===== config.mk =====
export PLATFORM = ihp-sg13g2
export DESIGN_NAME = fifo_axis_reader
export DESIGN_NICKNAME = d
export VERILOG_FILES = /design/src/rtl/fifo_axis_reader.sv
export SDC_FILE = /design/constraint.sdc
export NUM_CORES = 1
export LEC_CHECK = 0
export ABC_AREA = 1
export BUFFER_PORTS_ARGS = -buffer_cell sg13g2_buf_2
export CAP_MARGIN = 40
export CELL_PAD_IN_SITES_DETAIL_PLACEMENT = 1
export CELL_PAD_IN_SITES_GLOBAL_PLACEMENT = 1
export CORE_MARGIN = 24
export CORE_UTILIZATION = 40
export DETAILED_ROUTE_END_ITERATION = 12
export GPL_TIMING_DRIVEN = 0
export PLACE_DENSITY = 0.79
export SLEW_MARGIN = 20
export SYNTH_ARGS = -nofsm -noshare
export SYNTH_HDL_FRONTEND = slang
export SYNTH_SLANG_ARGS = --single-unit

===== constraint.sdc =====
create_clock -name rd_clk -period 3.3 [get_ports rd_clk]
set_input_delay 0.495 -clock rd_clk [delete_from_list [all_inputs] [get_ports rd_clk]]
set_output_delay 0.495 -clock rd_clk [all_outputs]
set_load 0.01 [all_outputs]

===== src/rtl/fifo_axis_reader.sv =====
// Read-side drain engine: pops a FIFO with one-cycle read latency into a 2-entry
// skid buffer and streams it out as valid/ready beats framed into PKT_LEN-beat packets.
module fifo_axis_reader #(
    parameter int DATA_SIZE = 8,
    parameter int PKT_LEN   = 4,
    parameter int CNT_W     = 16
) (
    input  logic                 rd_clk,
    input  logic                 rst,
    input  logic                 fifo_empty,
    output logic                 fifo_rd_en,
    input  logic [DATA_SIZE-1:0] fifo_data,
    output logic                 m_valid,
    input  logic                 m_ready,
    output logic [DATA_SIZE-1:0] m_data,
    output logic                 m_last,
    output logic [CNT_W-1:0]     pkt_cnt
);

    localparam logic [CNT_W-1:0] LAST_IDX = CNT_W'(PKT_LEN - 1);

    logic [1:0]           occ_q, occ_d;
    logic                 inf_q;
    logic [DATA_SIZE-1:0] head_q, head_d;
    logic [DATA_SIZE-1:0] skid_q, skid_d;
    logic [CNT_W-1:0]     bidx_q, bidx_d;
    logic [CNT_W-1:0]     pkt_q, pkt_d;
    logic                 pop;
    logic [1:0]           occ_kept;
    logic [2:0]           committed;

    assign m_valid = (occ_q != 2'd0);
    assign m_data  = head_q;
    assign m_last  = m_valid & (bidx_q == LAST_IDX);
    assign pkt_cnt = pkt_q;
    assign pop     = m_valid & m_ready;

    always_comb begin
        committed  = {1'b0, occ_q} + {2'b00, inf_q} - {2'b00, pop};
        // Issue a pop only if the word it returns is guaranteed a buffer slot.
        fifo_rd_en = rst & ~fifo_empty & (committed < 3'd2);
        occ_kept   = occ_q - {1'b0, pop};
        occ_d      = committed[1:0];
        head_d     = head_q;
        skid_d     = skid_q;
        bidx_d     = bidx_q;
        pkt_d      = pkt_q;
        if (pop && occ_q == 2'd2) begin
            head_d = skid_q;
        end
        // The returning word lands behind whatever survives this cycle's pop.
        if (inf_q) begin
            if (occ_kept == 2'd0) begin
                head_d = fifo_data;
            end else begin
                skid_d = fifo_data;
            end
        end
        if (pop) begin
            if (bidx_q == LAST_IDX) begin
                bidx_d = '0;
                pkt_d  = pkt_q + 1'b1;
            end else begin
                bidx_d = bidx_q + 1'b1;
            end
        end
    end

    always_ff @(posedge rd_clk or negedge rst) begin
        if (!rst) begin
            occ_q  <= 2'd0;
            inf_q  <= 1'b0;
            head_q <= '0;
            skid_q <= '0;
            bidx_q <= '0;
            pkt_q  <= '0;
        end else begin
            occ_q  <= occ_d;
            inf_q  <= fifo_rd_en;
            head_q <= head_d;
            skid_q <= skid_d;
            bidx_q <= bidx_d;
            pkt_q  <= pkt_d;
        end
    end

`ifndef SYNTHESIS
    a_no_overflow : assert property (@(posedge rd_clk) disable iff (!rst)
        !(inf_q && occ_q == 2'd2 && !pop))
        else $error("fifo_axis_reader: push into full skid buffer without pop");

    a_stall_stable : assert property (@(posedge rd_clk) disable iff (!rst)
        (m_valid && !m_ready) |=> (m_valid && $stable(m_data)))
        else $error("fifo_axis_reader: m_data changed or m_valid dropped while stalled");
`endif

endmodule


# Word-level counts from Yosys, hierarchy flattened
# Cells that the tools add are included.
[word_totals]
ff_bits = 51
inputBits = 12
out_inout_bits = 27
elab_cells = 29
[op_classes]
add_sub_neg = 5
magnitude_cmp = 1
eq_ne = 2
mux = 4
bitwise_logic = 6
n_reduce_logical = 5
[ops]
columns = ["cell", "count"]
rows = [
  ["16-bit by 1-bit adder with 16-bit output (second input constant)", 2],
  ["8-bit 2-to-1 mux", 3],
  ["16-bit by 2-bit equality test with 1-bit output (second input constant)", 1],
  ["16-bit 2-to-1 mux", 1],
  ["1-bit AND", 4],
  ["2-bit AND reduction", 2],
  ["2-bit by 1-bit adder with 3-bit output", 1],
  ["3-bit by 2-bit < comparator with 1-bit output (second input constant)", 1],
  ["3-bit by 1-bit subtractor with 3-bit output", 1],
  ["2-bit equality test (second input constant)", 1],
  ["2-bit logical NOT", 1],
  ["1-bit NOT", 2],
  ["2-bit nonzero test", 1],
  ["2-bit by 1-bit subtractor with 2-bit output", 1],
  ["1-bit logical AND", 1],
]

# Logic depth before layout (Yosys ltp)
# Gate-level depths: netlist of the first run.
[depth]
depth_word = 6
mapped_depth = 10
ltp_nobuf = 10

# Worst setup path after synthesis of the first run
# No wires, ideal clock.
[synth_path]
kind = "input port to flip-flop"
startpoint = "input m_ready"
endpoint = "register bidx_q[15]"
setup_time_ns = 0.123
arrival_time_ns = 1.552
required_ns = 3.177
slack_ns = 1.626
stages = 8
path_buffers = 0
path_cell_list = "inv_2 > nor2_2 > nand4_1 > nor3_2 > nand3_1 > nor3_2 > nand3_1 > xnor2_1"
[synth_between]
elab_chain_len = 1
[synth_lines]
columns = ["item", "line_no", "text"]
rows = [
  ["start, declared", "14", "input logic m_ready,"],
  ["1-bit AND", "36", "assign pop = m_valid & m_ready;"],
  ["end signal, assigned", "82", "bidx_q <= bidx_d;"],
  ["end, declared", "26", "logic [CNT_W-1:0] bidx_q, bidx_d;"],
]
# Every way passes these cells.
# A chain may end at the register's enable or synchronous reset.

# Final worst setup path of the first run
[layout_path]
startpoint = "input m_ready"
endpoint = "output fifo_rd_en"
[layout_between]
elab_chain_len = 4
[layout_lines]
columns = ["item", "line_no", "text"]
rows = [
  ["1-bit AND", "36", ""],
  ["3-bit by 1-bit subtractor with 3-bit output", "39", "committed = {1'b0, occ_q} + {2'b00, inf_q} - {2'b00, pop};"],
  ["named net committed[1]", "30", "logic [2:0] committed;"],
  ["3-bit by 2-bit < comparator with 1-bit output", "41", "fifo_rd_en = rst & ~fifo_empty & (committed < 3'd2);"],
  ["1-bit AND", "41", ""],
  ["end, declared", "11", "output logic fifo_rd_en,"],
]
# The timed path passes the listed nets, and every way through them passes these cells.

==> results of run 1 <==
-- metrics by stage --
step | worst slack [ps] | std cells | total power [uW]
global route | 1244 | 278 | 1697
finish | 1334 | 278 | 1623
CTS | 1320 | 278 | 1637
global placement | 1298 | 253 | 1377
floorplan | 1626 | 215 | 1285
detailed placement | 1175 | 264 | 1398
-- sequential cells by signal (all words and copies together), names as in the netlist --
name     cells
bidx_q      16
inf_q        1
m_data       8
occ_q        2
pkt_cnt     16
skid_q       8
-- cell usage after synthesis --
master | n | area, um2
buf_1 | 1 | 7.258
mux2_1 | 8 | 145.2
and3_1 | 3 | 38.10
o21ai_1 | 12 | 108.9
nand2b_1 | 1 | 9.072
nand3_1 | 9 | 81.65
nor4_2 | 1 | 21.77
dfrbpq_1 | 51 | 2498
a22oi_1 | 8 | 86.79
nor4_1 | 1 | 10.89
nand2_2 | 1 | 10.89
nor3_2 | 2 | 32.66
nor3_1 | 7 | 63.50
nand3b_1 | 2 | 25.40
xnor2_1 | 21 | 304.8
nand4_1 | 6 | 65.32
or2_1 | 1 | 9.072
nand2_1 | 17 | 123.4
inv_2 | 2 | 14.52
inv_1 | 27 | 147.0
a21oi_1 | 5 | 45.36
nor2b_2 | 1 | 12.70
nor2_2 | 3 | 32.66
nor2b_1 | 7 | 63.50
xor2_1 | 6 | 87.09
nor2_1 | 12 | 87.09
-- logic make-up after synthesis --
logic type             after synthesis
AO/OA/AOI/OAI                       25
XOR/XNOR                            27
buffers and inverters               30
flip-flops                          51
multiplexers                         8
AND/OR/NAND/NOR                     74
-- routing by layer --
metal   part of all wire [%]  vias up  global-route usage, %
Metal5                     0        -                      0
Metal4                   1.4        0                      0
Metal3                    43       14                  6.796
Metal2                    56      724                  12.08
Metal1                     -      876                      -
-- final timing paths --
path	startpoint	end
max	m_ready	fifo_rd_en
min	pkt_cnt[15]	pkt_cnt[15]
max reg2reg	bidx_q[0]	pkt_cnt[12]
min reg2reg	pkt_cnt[15]	pkt_cnt[15]
max in group asynchronous	rst	occ_q[0]
min in group asynchronous	rst	pkt_cnt[7]
-- report_power, final --
part | total, uW | switching (uW) | internal (uW)
clock | 239 | 134 | 105
combinational | 293 | 156 | 138
sequential | 1090 | 58.5 | 1030
-- area by class of cell --
class / count / area, um2
Multi-Input combinational cell: 134 / 1466
Inverter: 29 / 161.5
Buffer: 1 / 7.258
Clock inverter: 5 / 27.22
Timing Repair Buffer: 49 / 424.6
Fill cell: 669 / 5238
Sequential cell: 51 / 2498
Clock buffer: 9 / 130.6
-- critical path, delay by kind of cell --
kind	cells	cell delay (ps)
buf+inv	4	410
simple gates	3	290
xor+xnor	2	280
==> flow_metrics.py, run 1 <==
metrics = {
    "outcome": {
        "status": "finished, final reports clean",
    },
    "cells_and_area": {
        "finish.instance_area_mm2": 0.004716,
        "final_core_util_pct": 47.38,
        "antennaDiodeCount": 0,
        "drive_gt1_share_pct": 20.50,
        "area_delta_synth_final_pct": 14.09,
        "nNetsFinal": 287,
        "mostFrequentLayoutCells": "dfrbpq_1, buf_2, inv_1",
        "final_common_cell": "dfrbpq_1",
    },
    "clock_tree": {
        "clockBufferDepth": 2,
        "cts_hold_buffers": 0,
        "cts.sinks": 51,
        "cts-root-buf": "buf_4",
        "cts_made_buffers": 9,
        "insertion_delay_ps": 230,
        "htree_levels": 3,
        "clk_pin_slew_worst_paths_ps": 50,
        "post_cts.repair.setup_buffers": 0,
        "cts_tree": "built",
        "cts_resized": 0,
    },
    "worst_setup_path": {
        "path_class": "in -> out",
        "slowest_delay_ps": 180,
        "crit_arrival_ps": 1470,
        "cp-start-kind": "input pin",
        "cp-end-kind": "primary output",
        "r2r_cells": 8,
        "rrSetupSlack_ps": 1500,
        "slowest_stage": "buf_1",
        "path_cells": "buf_2 -> inv_2 -> nor2_2 -> buf_1 -> nand2_1 -> xnor2_1 -> xnor2_1 -> nor2_1 -> buf_2",
        "cp.required_ps": 2800,
        "critPathMaxFanout": 8,
    },
    "sta": {
        "fin_crit_ps": 1966,
        "hold_ws_ps": 281.6,
        "hold_viol_final": 0,
        "fmax_mhz": 508.6,
        "skew_ps": 5.010,
        "tns_ps": 0,
        "fin_crit_sh_pct": 59.58,
        "drv_fanout": 0,
        "slew_headroom_pct": 82.54,
        "rsz0062_at_grt": "no",
        "setup_viol_count_final": 0,
        "slew_violations": 0,
        "tightestPinTransition_ps": 437.9,
    },
    "die": {
        "io_pins": 39,
        "rows": 26,
        "die_area_mm2": 0.02240,
        "die_y_um": 149.7,
        "start_util_pct": 41.52,
        "taps": 0,
        "fp.dieW_um": 149.7,
        "core-area_mm2": 0.009954,
    },
    "synthesis": {
        "synth.yosys.seq_area_share_pct": 60.45,
        "synth_warnings": 1,
        "ys_ff_latch": 51,
        "synthMuxAreaShare_pct": 3.512,
        "netlist_instances": 215,
        "synth_compound_area_share_pct": 5.832,
        "syn_nets": 227,
        "synth_xor_area_share_pct": 9.483,
        "synth.avg_cell_area_um2": 19.22,
        "synthSimpleGateAreaFrac_pct": 16.64,
        "synth.distinct_cells": 26,
        "synth_area_mm2": 0.004133,
        "synth_comb_area_leader": "simple AND/OR/NAND/NOR gates",
    },
    "pwr": {
        "p_per_area_mw_per_mm2": 344.2,
        "p_leak_uw": 0.3240,
        "ir_drop_uv": 4561,
    },
    "grt": {
        "antenna_found_initial": 0,
        "gr-usage-all-layers_pct": 4.562,
        "grt_pass1_wl_um": 11200,
        "grt_pass1_vias": 1751,
        "grt_start_max_net_pins": 9,
        "grt_overflow": 0,
    },
    "detailed_routing": {
        "drt-metal2-wl_um": 4019,
        "ant_nets": 0,
        "drt_iter0_markers": 89,
        "wire_per_inst_um": 25.93,
        "finalWirelength_um": 7208,
        "metal4_length_um": 103,
        "route.metal3.wl_um": 3085,
        "viasPerCell": 5.806,
        "first_pass_iters": 4,
        "dr_total_vias": 1614,
        "drc": 0,
    },
    "hold_path": {
        "min_path_type": "reg -> reg",
        "min_path_cells": 1,
    },
    "run": {
        "drv_cap": 0,
    },
    "placement": {
        "gp_congestion": 0.4783,
        "portBuffers": 38,
        "dp_hpwl_um": 5645,
        "place_area_mm2": 0.004558,
    },
}
(Power assumes the default switching activity.)
==> run 2: changes to the inputs <==
Clock period 3.3 ns to 1.88 ns, I/O delays scaled along.
==> run 2 against run 1 <==
Sequential power increased by 75%. Largest cell class unchanged. Worst setup slack got worse by 1100 ps. Via count increased by 0.43%. Design area increased by 0.62%. Hold slack got worse by 26 ps. Clock power increased by 76%. Wire length increased by 0.47%. First-iteration DRC count decreased by 18%. Combinational power increased by 76%.
==> flow_metrics.py, run 2 (same netlist as run 1, synthesis figures left out) <==
metrics = {
    "die": {
        "taps": 0,
        "fp.dieW_um": 149.7,
        "start_util_pct": 41.52,
        "die_area_mm2": 0.02240,
        "rows": 26,
        "core-area_mm2": 0.009954,
        "io_pins": 39,
        "die_y_um": 149.7,
    },
    "clock_tree": {
        "insertion_delay_ps": 230,
        "htree_levels": 3,
        "cts_made_buffers": 9,
        "cts-root-buf": "buf_4",
        "clk_pin_slew_worst_paths_ps": 50,
        "cts.sinks": 51,
        "cts_tree": "built",
        "cts_hold_buffers": 0,
        "clockBufferDepth": 2,
    },
    "cells_and_area": {
        "final_common_cell": "dfrbpq_1",
        "mostFrequentLayoutCells": "dfrbpq_1, buf_2, inv_1",
        "nNetsFinal": 290,
        "final_cells": 281,
        "fillers": 671,
        "area_delta_synth_final_pct": 14.79,
        "antennaDiodeCount": 0,
        "drive_gt1_share_pct": 20.64,
    },
    "grt": {
        "grt_start_max_net_pins": 9,
        "grt_pass1_wl_um": 11200,
        "antenna_found_initial": 0,
        "grt_pass1_vias": 1751,
        "grt_overflow": 0,
        "gr-usage-all-layers_pct": 4.562,
    },
    "sta": {
        "fin_crit_ps": 1690,
        "hold_viol_final": 0,
        "setup_viol_count_final": 0,
        "hold_ws_ps": 255.1,
        "finalWorstSetupSlack_ps": 189.8,
        "slew_headroom_pct": 88.12,
        "skew_ps": 4.296,
        "drv_fanout": 0,
        "fmax_mhz": 591.7,
        "rsz0062_at_grt": "no",
        "tns_ps": 0,
        "tightestPinTransition_ps": 298.0,
        "fin_crit_sh_pct": 89.90,
        "slew_violations": 0,
    },
    "worst_setup_path": {
        "path_buf_inv": 1,
        "cp-end-kind": "flop",
        "cp.required_ps": 1990,
        "cp-start-kind": "flop",
        "rrSetupSlack_ps": 190,
        "path_cells": "nor2_2 -> nor2_2 -> buf_1 -> nand4_1 -> nor3_2 -> nand3_1 -> nor3_2 -> nand3_1 -> xnor2_1",
        "slowest_delay_ps": 230,
        "crit_start": "occ_q[0]",
        "crit_family": "simple AND/OR/NAND/NOR gates",
        "crit_arrival_ps": 1800,
        "critPathMaxFanout": 8,
        "slowest_stage": "dfrbpq_1",
        "crit_end": "bidx_q[15]",
        "r2r_cells": 9,
        "path_class": "reg -> reg",
        "reg2reg_from": "occ_q[0]",
        "crit-reg2reg-capture": "bidx_q[15]",
        "cp.depth": 9,
    },
    "detailed_routing": {
        "finalWirelength_um": 7242,
        "viasPerCell": 5.769,
        "drc": 0,
        "first_pass_iters": 4,
        "drt-metal2-wl_um": 4045,
        "drt_iter0_markers": 73,
        "dr_total_vias": 1621,
        "wire_per_inst_um": 25.77,
        "metal4_length_um": 96,
        "ant_nets": 0,
        "route.metal3.wl_um": 3099,
    },
    "pwr": {
        "power.total_uw": 2849,
        "p_leak_uw": 0.3222,
        "p_per_area_mw_per_mm2": 600.5,
        "ir_drop_uv": 8006,
    },
    "run": {
        "drv_cap": 0,
    },
    "placement": {
        "placed_cells_incl_taps": 264,
        "pre_cts_slack_ps": -32.24,
        "portBuffers": 38,
        "gp_congestion": 0.4783,
        "dp_hpwl_um": 5645,
    },
    "hold_path": {
        "min_path_type": "in -> reg",
    },
    "outcome": {
        "status": "finished, final reports clean",
    },
}
run 2: worst min-delay path by stage:
stage / startpoint / end / slack [ps] / cells past startpoint
finish: fifo_data[4] / skid_q[4] / 260 / 2
global route: fifo_data[4] / skid_q[4] / 230 / 2
CTS: fifo_data[4] / skid_q[4] / 240 / 2
detailed placement: pkt_cnt[15] / pkt_cnt[15] / 270 / 1
global placement: pkt_cnt[15] / pkt_cnt[15] / 270 / 1
floorplan: bidx_q[3] / bidx_q[3] / 260 / 1
run 2: what timing repair did:
action	4_1_cts	5_1_grt
hold endpoints to repair	0	0
setup buffers	0	3
endpoints found under the setup margin	0	6
resized for setup	0	0
run 2: cell type report:
class | count | area (um2) | area share, %
clock inverters | 5 | 27.22 | 0.5736
multi-input cells | 134 | 1466 | 30.90
plain buffers | 1 | 7.258 | 0.1530
flip-flops and latches | 51 | 2498 | 52.66
inverters | 29 | 161.5 | 3.403
repair buffers | 52 | 453.6 | 9.560
clock buffers | 9 | 130.6 | 2.753
run 2: power breakdown:
part	switching [uW]	internal (uW)	total, uW
Sequential	102	1810	1910
Clock	235	185	420
Combinational	273	242	515
Total	611	2240	2850
run 2: per-layer routing:
| metal | vias to the layer above | share of wire, % | global-route usage (%) |
|---|---|---|---|
| Metal4 | 0 | 1.3 | 0 |
| Metal1 | 880 | - | - |
| Metal3 | 12 | 43 | 6.796 |
| Metal2 | 729 | 56 | 12.08 |
| Metal5 | - | 0 | 0 |
run 2: stage by stage:
step / cell area (um2) / utilization [%]
6_report: 4745 / 47.67
5_1_grt: 4745 / 47.67
4_1_cts: 4716 / 47.38
3_5_place_dp: 4558 / 45.79
3_3_place_gp: 4478 / 44.99
2_1_floorplan: 4133 / -
==> run 3: changes to the inputs <==
Settings changed: RECOVER_POWER set to 50, SETUP_SLACK_MARGIN set to 0.15.
==> run 3 against run 2 <==
Combinational power fell by 2%. Power fell by 0.45%. Die area unchanged. Clock skew hardly changed.
==> flow_metrics.py, run 3 (same netlist as run 1, synthesis figures left out) <==
metrics = {
    "cells_and_area": {
        "finish.instance_area_mm2": 0.004739,
        "final_common_cell": "dfrbpq_1",
        "area_delta_synth_final_pct": 14.66,
        "mostFrequentLayoutCells": "dfrbpq_1, inv_1, buf_2",
        "antennaDiodeCount": 0,
        "drive_gt1_share_pct": 16.55,
        "nNetsFinal": 293,
    },
    "die": {
        "taps": 0,
        "die_area_mm2": 0.02240,
        "rows": 26,
        "die_y_um": 149.7,
        "fp.dieW_um": 149.7,
        "start_util_pct": 41.52,
        "io_pins": 39,
        "core-area_mm2": 0.009954,
    },
    "sta": {
        "fin_crit_sh_pct": 87.70,
        "slew_violations": 0,
        "fmax_mhz": 606.5,
        "fin_crit_ps": 1649,
        "tightestPinTransition_ps": 311.4,
        "setup_viol_count_final": 0,
        "rsz0062_at_grt": "no",
        "hold_viol_final": 0,
        "skew_ps": 4.705,
        "slew_headroom_pct": 87.58,
        "drv_fanout": 0,
        "tns_ps": 0,
    },
    "worst_setup_path": {
        "path_class": "reg -> out",
        "cp.required_ps": 1600,
        "rrSetupSlack_ps": 280,
        "crit-reg2reg-capture": "bidx_q[15]",
        "r2r_cells": 10,
        "cp-start-kind": "flop",
        "critPathMaxFanout": 8,
        "crit_arrival_ps": 1370,
        "reg2reg_from": "occ_q[0]",
        "cp-end-kind": "primary output",
    },
    "pwr": {
        "p_per_area_mw_per_mm2": 598.4,
        "ir_drop_uv": 9940,
        "p_leak_uw": 0.3206,
    },
    "placement": {
        "gp_congestion": 0.4783,
        "portBuffers": 38,
        "dp_hpwl_um": 5645,
        "place_area_mm2": 0.004558,
    },
    "clock_tree": {
        "cts.sinks": 51,
        "cts_made_buffers": 9,
        "cts_hold_buffers": 0,
        "insertion_delay_ps": 230,
        "cts-root-buf": "buf_4",
        "cts_tree": "built",
        "htree_levels": 3,
        "clockBufferDepth": 2,
        "clk_pin_slew_worst_paths_ps": 50,
    },
    "run": {
        "drv_cap": 0,
    },
    "grt": {
        "gr-usage-all-layers_pct": 4.589,
        "grt_start_max_net_pins": 9,
        "grt_overflow": 0,
        "grt_pass1_vias": 1764,
        "grt_pass1_wl_um": 11270,
        "antenna_found_initial": 0,
    },
    "detailed_routing": {
        "ant_nets": 0,
        "drc": 0,
        "wire_per_inst_um": 25.71,
        "first_pass_iters": 4,
        "drt_iter0_markers": 84,
        "finalWirelength_um": 7302,
        "dr_total_vias": 1630,
        "viasPerCell": 5.739,
    },
    "hold_path": {
        "whs_endpoint": "skid_q[4]",
        "min_path_type": "in -> reg",
        "min_path_cells": 2,
        "holdCritStartpoint": "fifo_data[4]",
    },
    "outcome": {
        "status": "finished, final reports clean",
    },
}
==> run 3: changes by cell type in the layout (fill, tap and decap cells not counted), sizes merged <==
cell | before | now
buf | 62 | 65
==> run 3: worst max path at each step <==
stage	to	cells past startpoint	slack, ps	from
after global routing	fifo_rd_en	8	120	occ_q[0]
after floorplan	bidx_q[15]	8	420	m_ready
after detailed placement	bidx_q[15]	10	-30	m_ready
final	fifo_rd_en	8	230	occ_q[0]
after global placement	bidx_q[15]	9	90	m_ready
after CTS	bidx_q[15]	9	180	occ_q[0]
==> run 3: power by group <==
group / switching [uW] / internal, uW
Combinational: 274 / 229
Sequential: 101 / 1810
Clock: 236 / 185
==> run 3: critical path: stages (launching register included) <==
cell	delay (ps)
dfrbpq_1	210
nor2_1	140
nor2_2	60
buf_2	130
xnor2_1	140
nor2_1	120
xnor2_1	120
nor2_1	110
buf_2	110
==> run 3: stage by stage <==
step / util, % / worst slack, ps / total power, uW / hold WS (ps) / cells
6_report: 47.61 / 231.2 / 2836 / 252.9 / 284
5_1_grt: 47.61 / 121.8 / 2965 / 229.7 / 284
4_1_cts: 47.61 / 176.7 / 2873 / 244.9 / 281
3_5_place_dp: 45.79 / -32.24 / 2453 / 274.7 / 264
3_3_place_gp: 44.99 / 91.23 / 2417 / 268.8 / 253
2_1_floorplan: - / 418.6 / 2255 / 260.5 / 215
==> run 3: what timing repair did <==
action / CTS / global route
setup endpoints to repair: 4 / 4
resized for setup: 0 / 1
pin swaps: 2 / 1
hold endpoints to repair: 0 / 0
setup buffers: 3 / 3
==> run 3: final cells by class <==
class                   instances  area [um2]
plain buffers                   1       7.258
clock buffers                   9       130.6
clock inverters                 5       27.22
fillers                       676        5215
inverters                      29       161.5
multi-input cells             134        1462
flip-flops and latches         51        2498
repair buffers                 55       451.8
==> run 3: per-layer routing <==
layer | vias to the layer above | routed length [um] | GRT usage (%)
Metal1 | 887 | - | -
Metal2 | 726 | 4182 | 12.18
Metal3 | 17 | 3042 | 6.812
Metal4 | 0 | 76 | 0
Metal5 | - | 0 | 0
